`src/rtl/serial_out_tx.sv`:
```
// serial_out_tx
//   Byte-wide 8N1 serial transmitter fed by the parallel output port strobe.
//   A one-byte holding buffer absorbs a second store issued mid-frame; any
//   further store while the buffer is full is dropped and flagged.
//
// Ports:
//   clk      system clock, rising edge
//   rst      asynchronous active-high reset
//   Start    write strobe, one request per cycle it is high
//   DataIn   byte to send, sampled when Start=1
//   ClrOvr   synchronous clear of Overrun
//   Tx       serial line, idle high
//   Busy     frame in progress (START, DATA or STOP)
//   Pending  holding buffer occupied
//   Overrun  sticky flag: a byte was dropped
module serial_out_tx #(
  parameter int unsigned CLKS_PER_BIT = 434
) (
  input  logic       clk,
  input  logic       rst,
  input  logic       Start,
  input  logic [7:0] DataIn,
  input  logic       ClrOvr,
  output logic       Tx,
  output logic       Busy,
  output logic       Pending,
  output logic       Overrun
);

  localparam int unsigned CW = (CLKS_PER_BIT > 1) ? $clog2(CLKS_PER_BIT) : 1;
  localparam logic [CW-1:0] CNT_LAST = CW'(CLKS_PER_BIT - 1);

  typedef enum logic [1:0] {
    IDLE  = 2'd0,
    START = 2'd1,
    DATA  = 2'd2,
    STOP  = 2'd3
  } state_t;

  state_t        state_q, state_d;
  logic [CW-1:0] cnt_q, cnt_d;
  logic [2:0]    bit_q, bit_d;
  logic [7:0]    shift_q, shift_d;
  logic [7:0]    hold_q, hold_d;
  logic          pend_q, pend_d;
  logic          ovr_q, ovr_d;

  logic          bit_end;
  logic          stop_end;
  logic          ovr_set;

  always_ff @(posedge clk or posedge rst) begin
    if (rst) begin
      state_q <= IDLE;
      cnt_q   <= '0;
      bit_q   <= '0;
      shift_q <= '0;
      hold_q  <= '0;
      pend_q  <= 1'b0;
      ovr_q   <= 1'b0;
    end else begin
      state_q <= state_d;
      cnt_q   <= cnt_d;
      bit_q   <= bit_d;
      shift_q <= shift_d;
      hold_q  <= hold_d;
      pend_q  <= pend_d;
      ovr_q   <= ovr_d;
    end
  end

  always_comb begin
    state_d  = state_q;
    cnt_d    = cnt_q;
    bit_d    = bit_q;
    shift_d  = shift_q;
    hold_d   = hold_q;
    pend_d   = pend_q;
    ovr_set  = 1'b0;
    bit_end  = (cnt_q == CNT_LAST);
    stop_end = (state_q == STOP) && bit_end;

    if (state_q != IDLE) begin
      cnt_d = bit_end ? '0 : cnt_q + 1'b1;
    end

    unique case (state_q)
      IDLE: begin
        if (Start) begin
          shift_d = DataIn;
          cnt_d   = '0;
          state_d = START;
        end
      end
      START: begin
        if (bit_end) state_d = DATA;
      end
      DATA: begin
        if (bit_end) begin
          shift_d = {1'b0, shift_q[7:1]};
          bit_d   = bit_q + 3'd1;
          if (bit_q == 3'd7) state_d = STOP;
        end
      end
      STOP: begin
        // Buffered byte has priority over a coincident Start so order is kept.
        if (bit_end) begin
          if (pend_q) begin
            shift_d = hold_q;
            state_d = START;
          end else if (Start) begin
            shift_d = DataIn;
            state_d = START;
          end else begin
            state_d = IDLE;
          end
        end
      end
      default: state_d = IDLE;
    endcase

    // On the final STOP cycle the buffer is draining, so a coincident Start
    // refills it instead of counting as an overrun.
    if (state_q != IDLE && Start) begin
      if (stop_end) begin
        if (pend_q) hold_d = DataIn;
      end else if (!pend_q) begin
        hold_d = DataIn;
        pend_d = 1'b1;
      end else begin
        ovr_set = 1'b1;
      end
    end
    if (stop_end && pend_q && !Start) pend_d = 1'b0;

    ovr_d = ovr_set | (ovr_q & ~ClrOvr);
  end

  always_comb begin
    unique case (state_q)
      START:   Tx = 1'b0;
      DATA:    Tx = shift_q[0];
      default: Tx = 1'b1;
    endcase
  end

  assign Busy    = (state_q != IDLE);
  assign Pending = pend_q;
  assign Overrun = ovr_q;

endmodule
```
`config.mk`:
```
export PLATFORM = asap7
export DESIGN_NAME = serial_out_tx
export DESIGN_NICKNAME = d
export VERILOG_FILES = /design/src/rtl/serial_out_tx.sv
export SDC_FILE = /design/constraint.sdc
export NUM_CORES = 1
export LEC_CHECK = 0
export BUFFER_PORTS_ARGS = -buffer_cell BUFx3_ASAP7_75t_R
export CAP_MARGIN = 20
export CORE_MARGIN = 2.5
export CORE_UTILIZATION = 54
export CORNER = TC
export DETAILED_ROUTE_END_ITERATION = 10
export PLACE_DENSITY = 0.78
export SYNTH_ARGS = -nofsm -noshare
export SYNTH_HDL_FRONTEND = slang
export SYNTH_SLANG_ARGS = --single-unit
```
`constraint.sdc`:
```
# times in ps, capacitances in fF
create_clock -name clk -period 280 [get_ports clk]
set_input_delay 28 -clock clk [delete_from_list [all_inputs] [get_ports clk]]
set_output_delay 28 -clock clk [all_outputs]
set_load 10 [all_outputs]
```
==> impl_results.md, run 1 <==
* Status: completed
* Largest cells by area after synthesis: DFFASRHQNx1_ASAP7_75t_R, OR3x1_ASAP7_75t_R, OA21x2_ASAP7_75t_R
* Maximum vdd drop at 0.00318 V
* Routed length per instance at around 1.7 um
* Startpoint kind of the worst setup timing path: register
* Setup tns final at 0 ps
* TritonCTS buffer count at 5
* Number of cells traversed by the worst register-to-register path at 6
* Effective utilization at floorplan at roughly 57%
* Total Die Area at around 140 um2
* Last weighted congestion value of the routability-driven placer at approximately 0.52
* Standard-cell row count at 25
* CTS root buf: BUFx2_ASAP7_75t_R
* Worst min-delay path class: primary input to register
* Hold path depth at 3
* Number of distinct library cells after synthesis at 31
* DR vias at 1904
* Final Hold Violating Endpoints at 0
* Fillcell total at 235
* Crit. path cell count at 6
* Total power at between 500 and 600 uW
* DR iter-0 viols at 61
* Actual transition at the worst max-transition pin at around 92 ps
* Total of buffers placed on input and output ports at 15
* Highest fanout seen on the critical path at 7
* Largest net degree at the start of global routing at 33
* Post-synth ARST share at between 90% and 100%
* Nets@finish at 260
* GRT Resource Usage Total at approximately 4.4%
* Number of maximum-capacitance violations at 0
* Setup skew after layout at 4.36 ps
* Seq/Total Area, Yosys at between 40% and 50%
* Power density of the placed cells at ~16000 nW/um2
* Mean instance size in the synthesized netlist at approximately 0.15 um2
* DRT Pass-1 Iters at 4
* Required time reported for the critical path endpoint at 325 ps
* Worst setup EP type: register
* Critical path buffer and inverter count at 1
* Yosys top cell by area: DFFASRHQNx1_ASAP7_75t_R
* Leak at about 0.024 uW
* Cell area after synthesis at roughly 26 um2
* Share of final-layout standard cells stronger than drive strength 1 at around two fifths
* Register clock-pin slew on the reported worst setup and hold paths at around 29 ps
* Series of cell instances along the critical path: NAND3x1 > OR5x1 > NAND2x1 > BUFx3 > OA21x2 > OAI21x1
* Max-Slew Margin vs Limit at between 70% and 80%
* Global route overflow at 0
* Clock tree buffer depth at 2
* Final setup viols at 0
* Detailed Route WL at around 500 um
* Vias in the first global route at between 1500 and 2000
* Cell count after synthesis at 178
* Area added between synthesis and finish at 23.1%
* Final critical-path setup slack at around 6.2 ps
* Number of clock sinks seen by CTS at 32
* Synth warnings at 1
* Crit share post-route at between 90% and 100%
* Vias per Instance at 6.39
* Register bit count reported by yosys at 32
* Final slew viol count at 0
* Flop2flop setup slack at 6 ps
* Total DRC errors in the routed layout at 0
* Wire length of the first global-routing pass at 853 um
* Data arrival time of the critical path at around 320 ps
* Horiz. Die Dim at about 12 um
* Setup repair after global routing missed its margin: no
* Critical path's largest stage delay at 82 ps
* Minimum clock period after layout at around 270 ps
* Cell type group with the largest total delay on the critical path: simple AND/OR/NAND/NOR gates
* Estimated wirelength of the detail-placed design at about 400 um
* Critical path origin: cnt_q[1]
* Area share of the largest cell type after synthesis at a little under half
* Number of top-level design ports at 16
* Final Cell Area at between 30 and 40 um2
* End of the worst register-to-register path: cnt_q[5]
* Area inside the core boundary at between 40 and 50 um2
* Clock network latency to the later pin of the worst-skew pair at about 51 ps
* Clock tree from TritonCTS: built
* Fmax at 3.65 GHz
* DP Area at ~31 um2
* Setup Slack @ Placement at around 12 ps
* Cell with the largest stage delay on the worst path: DFFASRHQNx1_ASAP7_75t_R
* Endpoint of the most critical setup path: cnt_q[5]
* Commonest register cell after synthesis: DFFASRHQNx1_ASAP7_75t_R
* Diodes inserted at 0
* # H-tree levels at 2
* Startpoint-to-endpoint class of the critical path: register to register
* Launch instance of the worst register-to-register path: cnt_q[1]
* Die height at between 10 and 15 um
* ANT nets after route at 0
==> worst register-to-register path, stage delays in order (launching register included) <==
cell	delay (ps)
DFFASRHQNx1_ASAP7_75t_R	82
NAND3x1_ASAP7_75t_R	15
OR5x1_ASAP7_75t_R	71
NAND2x1_ASAP7_75t_R	40
BUFx3_ASAP7_75t_R	28
OA21x2_ASAP7_75t_R	23
OAI21x1_ASAP7_75t_R	10
==> metrics by stage <==
stage                     cells  utilization [%]  hold slack (ps)
after global routing        298             69.6             2.58
after global placement      286             67.2             53.7
after CTS                   294             68.8             3.72
after detailed placement    286             67.2             54.7
after floorplan             209                -             38.0
final                       298             69.6             3.74
==> cell families (layout without fill, tap and decap cells) <==
logic type	Yosys count	count (layout)	synth area share (%)
AND/OR/NAND/NOR	53	53	18.5
flip-flops	32	32	46.0
other	1	32	0.166
XOR/XNOR	6	6	3.70
buffers and inverters	35	74	7.79
AO/OA/AOI/OAI	51	51	23.8
==> power breakdown <==
| group | switching (uW) | internal [uW] | leakage, uW | total [uW] |
|---|---|---|---|---|
| sequential | 19.6 | 175 | 0.00527 | 194 |
| combinational | 128 | 109 | 0.0179 | 237 |
| clock | 43.4 | 36.5 | 0.000716 | 80.0 |
==> placed cells by master (no fill, tap or decap) <==
master / netlist / layout
OAI22x1_ASAP7_75t_R: 1 / 1
AND2x2_ASAP7_75t_R: 10 / 10
OA211x2_ASAP7_75t_R: 2 / 2
OR5x1_ASAP7_75t_R: 1 / 1
OA21x2_ASAP7_75t_R: 13 / 13
AO32x1_ASAP7_75t_R: 3 / 3
OR4x1_ASAP7_75t_R: 5 / 5
AO222x2_ASAP7_75t_R: 7 / 7
BUFx4f_ASAP7_75t_R: 0 / 1
XOR2x2_ASAP7_75t_R: 2 / 2
AOI21x1_ASAP7_75t_R: 1 / 1
OR2x2_ASAP7_75t_R: 4 / 4
BUFx2_ASAP7_75t_R: 2 / 7
NAND2x1_ASAP7_75t_R: 4 / 4
NAND3x1_ASAP7_75t_R: 1 / 1
AND3x1_ASAP7_75t_R: 3 / 3
INVx3_ASAP7_75t_R: 0 / 1
AOI22x1_ASAP7_75t_R: 1 / 1
INVx1_ASAP7_75t_R: 27 / 27
OAI21x1_ASAP7_75t_R: 9 / 9
NAND2x2_ASAP7_75t_R: 1 / 1
AND4x1_ASAP7_75t_R: 1 / 1
OR3x1_ASAP7_75t_R: 16 / 16
XNOR2x2_ASAP7_75t_R: 3 / 3
TIEHIx1_ASAP7_75t_R: 1 / 32
DFFASRHQNx1_ASAP7_75t_R: 32 / 32
BUFx3_ASAP7_75t_R: 1 / 37
XNOR2x1_ASAP7_75t_R: 1 / 1
BUFx10_ASAP7_75t_R: 0 / 1
AO21x1_ASAP7_75t_R: 6 / 6
AO22x2_ASAP7_75t_R: 8 / 8
NOR2x1_ASAP7_75t_R: 7 / 7
==> final cells by class <==
type	instances	area, um2	area share [%]
Clock buffer	7	0.642	1.98
Inverter	28	1.25	3.86
Multi-Input combinational cell	110	12.1	37.4
Sequential cell	32	12.1	37.4
Tap cell	50	1.46	4.49
Tie cell	32	1.40	4.31
Timing Repair Buffer	39	3.43	10.6
==> worst min path at each step <==
stage / end / slack [ps] / startpoint
final: cnt_q[2] / 4 / Start
after global routing: cnt_q[2] / 3 / Start
after CTS: cnt_q[2] / 4 / Start
after detailed placement: Overrun / 55 / ClrOvr
after global placement: Overrun / 54 / ClrOvr
after floorplan: cnt_q[2] / 38 / Start
==> cells in the mapped netlist (all sizes together), types with 2 or more instances <==
cell type	n
DFFASRHQN	32
INV	28
OR3	16
OA21	13
AND2	10
OAI21	9
AO22	8
AO222	7
BUF	7
NOR2	7
AO21	6
NAND2	5
OR4	5
OR2	4
XNOR2	4
AND3	3
AO32	3
OA211	2
XOR2	2
==> per-layer routing <==
metal  global-route usage [%]  routed length (um)
M7                          0                   0
M3                       8.55                 252
M6                          0                   0
M5                       1.02                  12
M4                       1.70                  50
M2                       9.87                 194
==> sequential cells by signal, indices dropped and copies added, names as in the netlist <==
| name | count |
|---|---|
| Overrun | 1 |
| Pending | 1 |
| bit_q | 3 |
| cnt_q | 9 |
| hold_q | 8 |
| shift_q | 8 |
| state_q | 2 |
==> timing repair <==
action                                 in CTS  in global routing
hold buffers                                1                  0
gates resized for setup                     0                  1
endpoints found under the hold margin       1                  0
setup endpoints to repair                   0                  2
setup buffers                               0                  4
Note: power is estimated with default switching activity, not from simulation.
==> run 2: changes to the inputs <==
- BUFFER_PORTS_ARGS: -buffer_cell BUFx3_ASAP7_75t_R -> default
- CORE_UTILIZATION: 54 -> 56
- DONT_BUFFER_PORTS: default -> 1
- PLACE_DENSITY: 0.78 -> 0.77
==> run 2 against run 1 <==
  * Sequential share of layout area up 0.36 points
  * Non-clock buffer count fell by 4
  * Fmax shrank 2.0%
  * Register-to-register slack got worse by 6 ps
  * Clock power is 30% higher
  * Sequential power is essentially flat
  * Clock skew rose by 0.34 ps
  * First-iteration DRC count is 15% lower
  * Largest cell class unchanged
  * Largest power group unchanged
==> impl_results.md, run 2 (synthesis gave the netlist of run 1 again) <==
* Nets@finish at 256 (-1.5%)
* Diodes inserted at 0 (unchanged)
* Final setup viols at 0 (unchanged)
* Final Hold Violating Endpoints at 0 (unchanged)
* Worst hold slack across all endpoints at 6.29 ps (+2.55 ps)
* DRT Pass-1 Iters at 4 (unchanged)
* Setup repair after global routing missed its margin: yes
* Flop2flop setup slack at 0.7 ps (-6 ps)
* CTS root buf: BUFx2_ASAP7_75t_R
* Number of maximum-capacitance violations at 0 (unchanged)
* ANT nets after route at 0 (unchanged)
* Power density of the placed cells at 15900 nW/um2 (+0.96%)
* Share of power burned in combinational logic at 41.6% (-4.8 points)
* Worst setup EP type: register
* Vias in the first global route at 1695 (-5.8%)
* Largest register FFs at 9 (unchanged)
* Minimum clock period after layout at 279 ps (+5.51 ps)
* DR vias at 1932 (+1.5%)
* Storage element area at 12.1 um2 (unchanged)
* Sequential power share at 37.9% (about the same)
* Sw Ratio at 36.5% (-0.88 points)
* Horiz. Die Dim at 11.9 um (-1.1%)
* Detailed-routing wirelength on M2 at 188 um (-3.1%)
* Register clock-pin slew on the reported worst setup and hold paths at 31 ps (+2 ps)
* Wire length of the first global-routing pass at 801 um (-6.1%)
* Largest net degree at the start of global routing at 33 (unchanged)
* Total Die Area at 141 um2 (-2.1%)
* Maximum vdd drop at 0.00332 V (+4.7%)
* Number of top-level design ports at 16 (unchanged)
* Actual transition at the worst max-transition pin at 103 ps (+11.6 ps)
* CTS resizes at 0 (unchanged)
* Leading cell types in the layout, fill and taps excluded: DFFASRHQNx1_ASAP7_75t_R, TIEHIx1_ASAP7_75t_R, INVx1_ASAP7_75t_R, BUFx3_ASAP7_75t_R, BUFx2_ASAP7_75t_R
* Area used by multi-input combinational logic at 12.1 um2 (unchanged)
* TritonCTS buffer count at 5 (unchanged)
* M3 WL at 228 um (-9.5%)
* Setup skew after layout at 4.70 ps (+0.338 ps)
* Routed length per instance at 1.69 um (-0.89%)
* Total DRC errors in the routed layout at 0 (unchanged)
* Setup tns final at 0 ps (unchanged)
* Area added between synthesis and finish at 21.9%
* Sw power at 187 uW (-2.4%)
* Worst min-delay path class: primary input to async pin
* Crit share post-route at 99.8% (+2.0 points)
* Clock group share of total power at 20.4% (+4.8 points)
* Startpoint kind of the worst setup timing path: register
* Number of clock sinks seen by CTS at 32 (unchanged)
* Clock tree buffer depth at 2 (unchanged)
* Last weighted congestion value of the routability-driven placer at 0.539 (+4.3%)
* Standard-cell row count at 24 (-4.0%)
* Clock tree from TritonCTS: built
* DR iter-0 viols at 52 (-15%)
* Total of buffers placed on input and output ports at 0 (-15)
* Startpoint-to-endpoint class of the critical path: register to register
* Vias per Instance at 6.59 (+3.2%)
* Total power at 511 uW (about the same)
* Highest fanout seen on the critical path at 6 (-1)
* Die height at 11.9 um (-1.1%)
* Status: completed
* Fmax at 3.58 GHz (-2.0%)
* Final slew viol count at 0 (unchanged)
* Area inside the core boundary at 44.1 um2 (-5.5%)
* Clock network latency to the later pin of the worst-skew pair at 51 ps (about the same)
* Fillcell total at 234 (-0.43%)
* GRT Resource Usage Total at 4.39% (+0.016 points)
* Internal power of the cells at 325 uW (+1.4%)
* Max-Slew Margin vs Limit at 67.7% (-3.6 points)
* Data arrival time of the critical path at 314 ps (-5 ps)
* Leak at 0.0237 uW (-0.81%)
* Share of final-layout standard cells stronger than drive strength 1 at 38.4% (-0.75 points)
* Estimated wirelength of the detail-placed design at 376 um (-3.1%)
* Largest registers in the final layout: cnt_q x9, hold_q x8, shift_q x8
* Global route overflow at 0 (unchanged)
* Detailed Route WL at 496 um (-2.6%)
* Required time reported for the critical path endpoint at 315 ps (-10 ps)
* WL M4 at 60 um (+20%)
* Register with the most flip-flops: cnt_q
* # H-tree levels at 2 (unchanged)
* Effective utilization at floorplan at 59.8% (+3.3 points)
## run 2: cell count changes in the layout (fill, tap and decap cells not counted)
cell                previous run  this run
BUFx3_ASAP7_75t_R             37        22
BUFx2_ASAP7_75t_R              7        18
BUFx10_ASAP7_75t_R             1         2
BUFx4f_ASAP7_75t_R             1         0
BUFx8_ASAP7_75t_R              0         1
## run 2: path summary, 6_finish.rpt
check                          from    endpoint  cells past startpoint
hold reg to reg            cnt_q[5]    cnt_q[5]                      1
setup / recovery           cnt_q[7]    bit_q[2]                      5
hold / removal                  rst   hold_q[4]                      3
min in group clk              Start    cnt_q[2]                      3
setup reg to reg           cnt_q[7]    bit_q[2]                      5
max in group asynchronous       rst  state_q[1]                      3
## run 2: area by class of cell
cell class	instances	share of cell area, %
Timing Repair Buffer	35	8.93
Clock buffer	8	2.95
Tie cell	32	4.35
Multi-Input combinational cell	110	37.8
Sequential cell	32	37.7
Inverter	28	3.90
Tap cell	48	4.35
## run 2: metrics by stage
| stage | setup slack, ps | cell area, um2 | util [%] | instances |
|---|---|---|---|---|
| after CTS | 1.32 | 31.7 | 72.0 | 288 |
| after global routing | -4.72 | 32.1 | 72.9 | 293 |
| after global placement | 10.9 | 29.9 | 67.8 | 268 |
| after floorplan | 5.89 | 27.7 | - | 209 |
| after detailed placement | 7.42 | 29.9 | 67.8 | 268 |
| final | 0.665 | 32.1 | 72.9 | 293 |
## run 2: power by group through the flow
| stage | Combinational (uW) | Clock, uW | Sequential [uW] |
|---|---|---|---|
| floorplan | 185 | 0 | 192 |
| global placement | 205 | 0 | 197 |
| detailed placement | 207 | 0 | 198 |
| CTS | 212 | 105 | 194 |
| global route | 223 | 110 | 196 |
| finish | 213 | 104 | 194 |
## run 2: repair_timing
action                     4_1_cts  5_1_grt
hold endpoints to repair        52        1
setup buffers                    0        4
setup endpoints to repair        0        3
hold buffers                    12        1
## run 2: metal layers
metal | track usage (%) | up-vias | share of wire (%)
M1 | - | 720 | -
M2 | 9.89 | 1057 | 38
M3 | 8.02 | 138 | 46
M4 | 2.05 | 17 | 12
M5 | 1.51 | 0 | 4.0
M6 | 0 | 0 | 0
M7 | 0 | - | 0
## run 2: worst max-delay path: stages, from the launching register on
cell and delay, ps:
DFFASRHQNx1_ASAP7_75t_R 65, OR2x2_ASAP7_75t_R 28, OR5x1_ASAP7_75t_R 61, BUFx3_ASAP7_75t_R 33, OR4x1_ASAP7_75t_R 41, XOR2x2_ASAP7_75t_R 34
==> run 3: changes to the inputs <==
- HOLD_SLACK_MARGIN: default -> 10.0
==> run 3 against run 2 <==
  * Utilization rose by 0.50 points
  * Global-route usage rose by 0.050 points
  * Non-clock buffer count is 3 higher
  * Sequential power about the same
  * Combinational power barely moved
  * Critical path depth unchanged
  * Sequential share of layout area fell by 0.25 points
  * Flip-flop and latch count stayed put
  * Via count increased by 0.16%
  * Count of clock-buffer cells in the layout is the same
  * First-iteration DRC count unchanged
  * Critical path type unchanged
  * Critical endpoint unchanged
==> impl_results.md, run 3 (synthesis gave the netlist of run 1 again) <==
* Status: completed
* Final slew viol count at 0 (unchanged)
* Final standard cell utilization of the core at 73.4% (+0.50 points)
* Register with the most flip-flops: cnt_q
* Standard-cell row count at 24 (unchanged)
* GRT M3 Usage at 8.11% (+0.088 points)
* Data arrival time of the critical path at 314 ps (about the same)
* Die height at 11.9 um (unchanged)
* Worst min-delay path class: primary input to register
* Routing usage on M4 at 2.05% (unchanged)
* Total DRC errors in the routed layout at 0 (unchanged)
* Estimated wirelength of the detail-placed design at 376 um (unchanged)
* Leak at 0.0239 uW (+1.2%)
* Setup repair after global routing missed its margin: yes
* Wire length of the first global-routing pass at 812 um (+1.4%)
* Sw Ratio at 36.5% (-0.062 points)
* Fin cells at 296 (+1.0%)
* Largest register FFs at 9 (unchanged)
* Internal power of the cells at 327 uW (+0.68%)
* Fmax at 3.59 GHz (+0.14%)
* Number of top-level design ports at 16 (unchanged)
* DR iter-0 viols at 52 (unchanged)
* Power density of the placed cells at 15900 nW/um2 (-0.10%)
* Detailed Route WL at 498 um (+0.40%)
* Required time reported for the critical path endpoint at 315 ps (about the same)
* Routed length per instance at 1.68 um (-0.61%)
* DP Area at 29.9 um2 (unchanged)
* Critical path origin: cnt_q[7]
* Vias per Instance at 6.54 (-0.86%)
* Number of maximum-capacitance violations at 0 (unchanged)
* CTS root buf: BUFx2_ASAP7_75t_R
* Nets@finish at 259 (+1.2%)
* Cell count after placement at 268 (unchanged)
* Last weighted congestion value of the routability-driven placer at 0.539 (unchanged)
* Share of final-layout standard cells stronger than drive strength 1 at 39.1% (+0.75 points)
* Worst setup EP type: register
* CTS resizes at 0 (unchanged)
* Clock tree from TritonCTS: built
* Area added between synthesis and finish at 22.7%
* # H-tree levels at 2 (unchanged)
* Startpoint-to-endpoint class of the critical path: register to register
* Setup skew after layout at 4.60 ps (-0.104 ps)
* Vias in the first global route at 1722 (+1.6%)
* Register clock-pin slew on the reported worst setup and hold paths at 28 ps (-3 ps)
* Maximum vdd drop at 0.00333 V (+0.29%)
* GR Util M2 at 10.0% (+0.15 points)
* Diodes inserted at 0 (unchanged)
* Largest net degree at the start of global routing at 33 (unchanged)
* Total of buffers placed on input and output ports at 0 (unchanged)
* Sw power at 188 uW (+0.41%)
* Max-Slew Margin vs Limit at 67.8% (about the same)
* Actual transition at the worst max-transition pin at 103 ps (-0.194 ps)
* Final Cell Area at 32.4 um2 (+0.68%)
* Horiz. Die Dim at 11.9 um (unchanged)
* ANT nets after route at 0 (unchanged)
* Total Die Area at 141 um2 (unchanged)
* Final Hold Violating Endpoints at 0 (unchanged)
* Effective utilization at floorplan at 59.8% (unchanged)
* Crit share post-route at 99.6% (-0.14 points)
* Share of power burned in combinational logic at 42.0% (+0.4 points)
* Leading cell types in the layout, fill and taps excluded: DFFASRHQNx1_ASAP7_75t_R, TIEHIx1_ASAP7_75t_R, INVx1_ASAP7_75t_R, BUFx3_ASAP7_75t_R, BUFx2_ASAP7_75t_R
* Sequential power share at 37.7% (-0.2 points)
* Layer with the highest usage after global routing: M2
* Clock network latency to the later pin of the worst-skew pair at 51 ps (about the same)
* Highest fanout seen on the critical path at 6 (unchanged)
* GRT Resource Usage Total at 4.44% (+0.050 points)
* DR vias at 1935 (+0.16%)
* TritonCTS buffer count at 5 (unchanged)
* Launch instance of the worst register-to-register path: cnt_q[7]
* Startpoint kind of the worst setup timing path: register
* Worst min-delay path startpoint: Start
* DRT Pass-1 Iters at 3 (-1)
* Area inside the core boundary at 44.1 um2 (unchanged)
* Minimum clock period after layout at 279 ps (-0.401 ps)
* Clock tree buffer depth at 2 (unchanged)
* Global route overflow at 0 (unchanged)
* Number of clock sinks seen by CTS at 32 (unchanged)
* Final setup viols at 0 (unchanged)
* Largest registers in the final layout: cnt_q x9, hold_q x8, shift_q x8
* Total power at 514 uW (+0.58%)
* Clock group share of total power at 20.3% (about the same)
-- run 3: cell types whose count changed in the layout (fill, tap and decap cells not counted) --
| cell | previous run | this run |
|---|---|---|
| BUFx2_ASAP7_75t_R | 18 | 21 |
-- run 3: metrics by stage --
stage                     hold WS [ps]  TNS [ps]  worst slack (ps)
after CTS                         11.6         0              1.32
after detailed placement          40.0         0              7.42
after global placement            39.1         0              10.9
after floorplan                   38.0         0              5.89
after global routing              11.9     -4.72             -4.72
final                             13.5         0              1.07
-- run 3: path summary, 6_finish.rpt --
path / slack (ps) / endpoint / cells past startpoint
min in group asynchronous: 22 / hold_q[4] / 4
max in group asynchronous: 228 / state_q[1] / 4
worst min-delay path: 13 / cnt_q[8] / 3
worst min register to register: 67 / cnt_q[5] / 1
worst max-delay path: 1 / bit_q[2] / 5
worst max register to register: 1 / bit_q[2] / 5
-- run 3: layout make-up --
type / instances / area [um2]
tap: 48 / 1.40
clock buffer: 8 / 0.948
timing repair buffer: 38 / 3.09
sequential: 32 / 12.1
inverter: 28 / 1.25
fill: 231 / 11.7
tie: 32 / 1.40
multi-input combinational: 110 / 12.1
-- run 3: what timing repair did --
item / in CTS / in global routing
setup buffers: 0 / 4
setup endpoints to repair: 0 / 3
hold endpoints to repair: 53 / 0
hold buffers: 16 / 0
-- run 3: power by group through the flow --
stage / Combinational [uW] / Sequential (uW) / Clock, uW
final: 216 / 194 / 104
after global routing: 226 / 196 / 110
after CTS: 215 / 194 / 105
after detailed placement: 207 / 198 / 0
after global placement: 205 / 197 / 0
after floorplan: 185 / 192 / 0
-- run 3: critical path, stage by stage, from the launching register on --
cell and delay [ps]:
DFFASRHQNx1_ASAP7_75t_R 65, OR2x2_ASAP7_75t_R 28, OR5x1_ASAP7_75t_R 61, BUFx3_ASAP7_75t_R 32
OR4x1_ASAP7_75t_R 41, XOR2x2_ASAP7_75t_R 34
-- run 3: routing by layer --
metal	vias to the layer above	routed length (um)
M7	-	0
M6	0	0
M5	0	20
M4	15	60
M3	126	229
M2	1068	187
M1	726	-
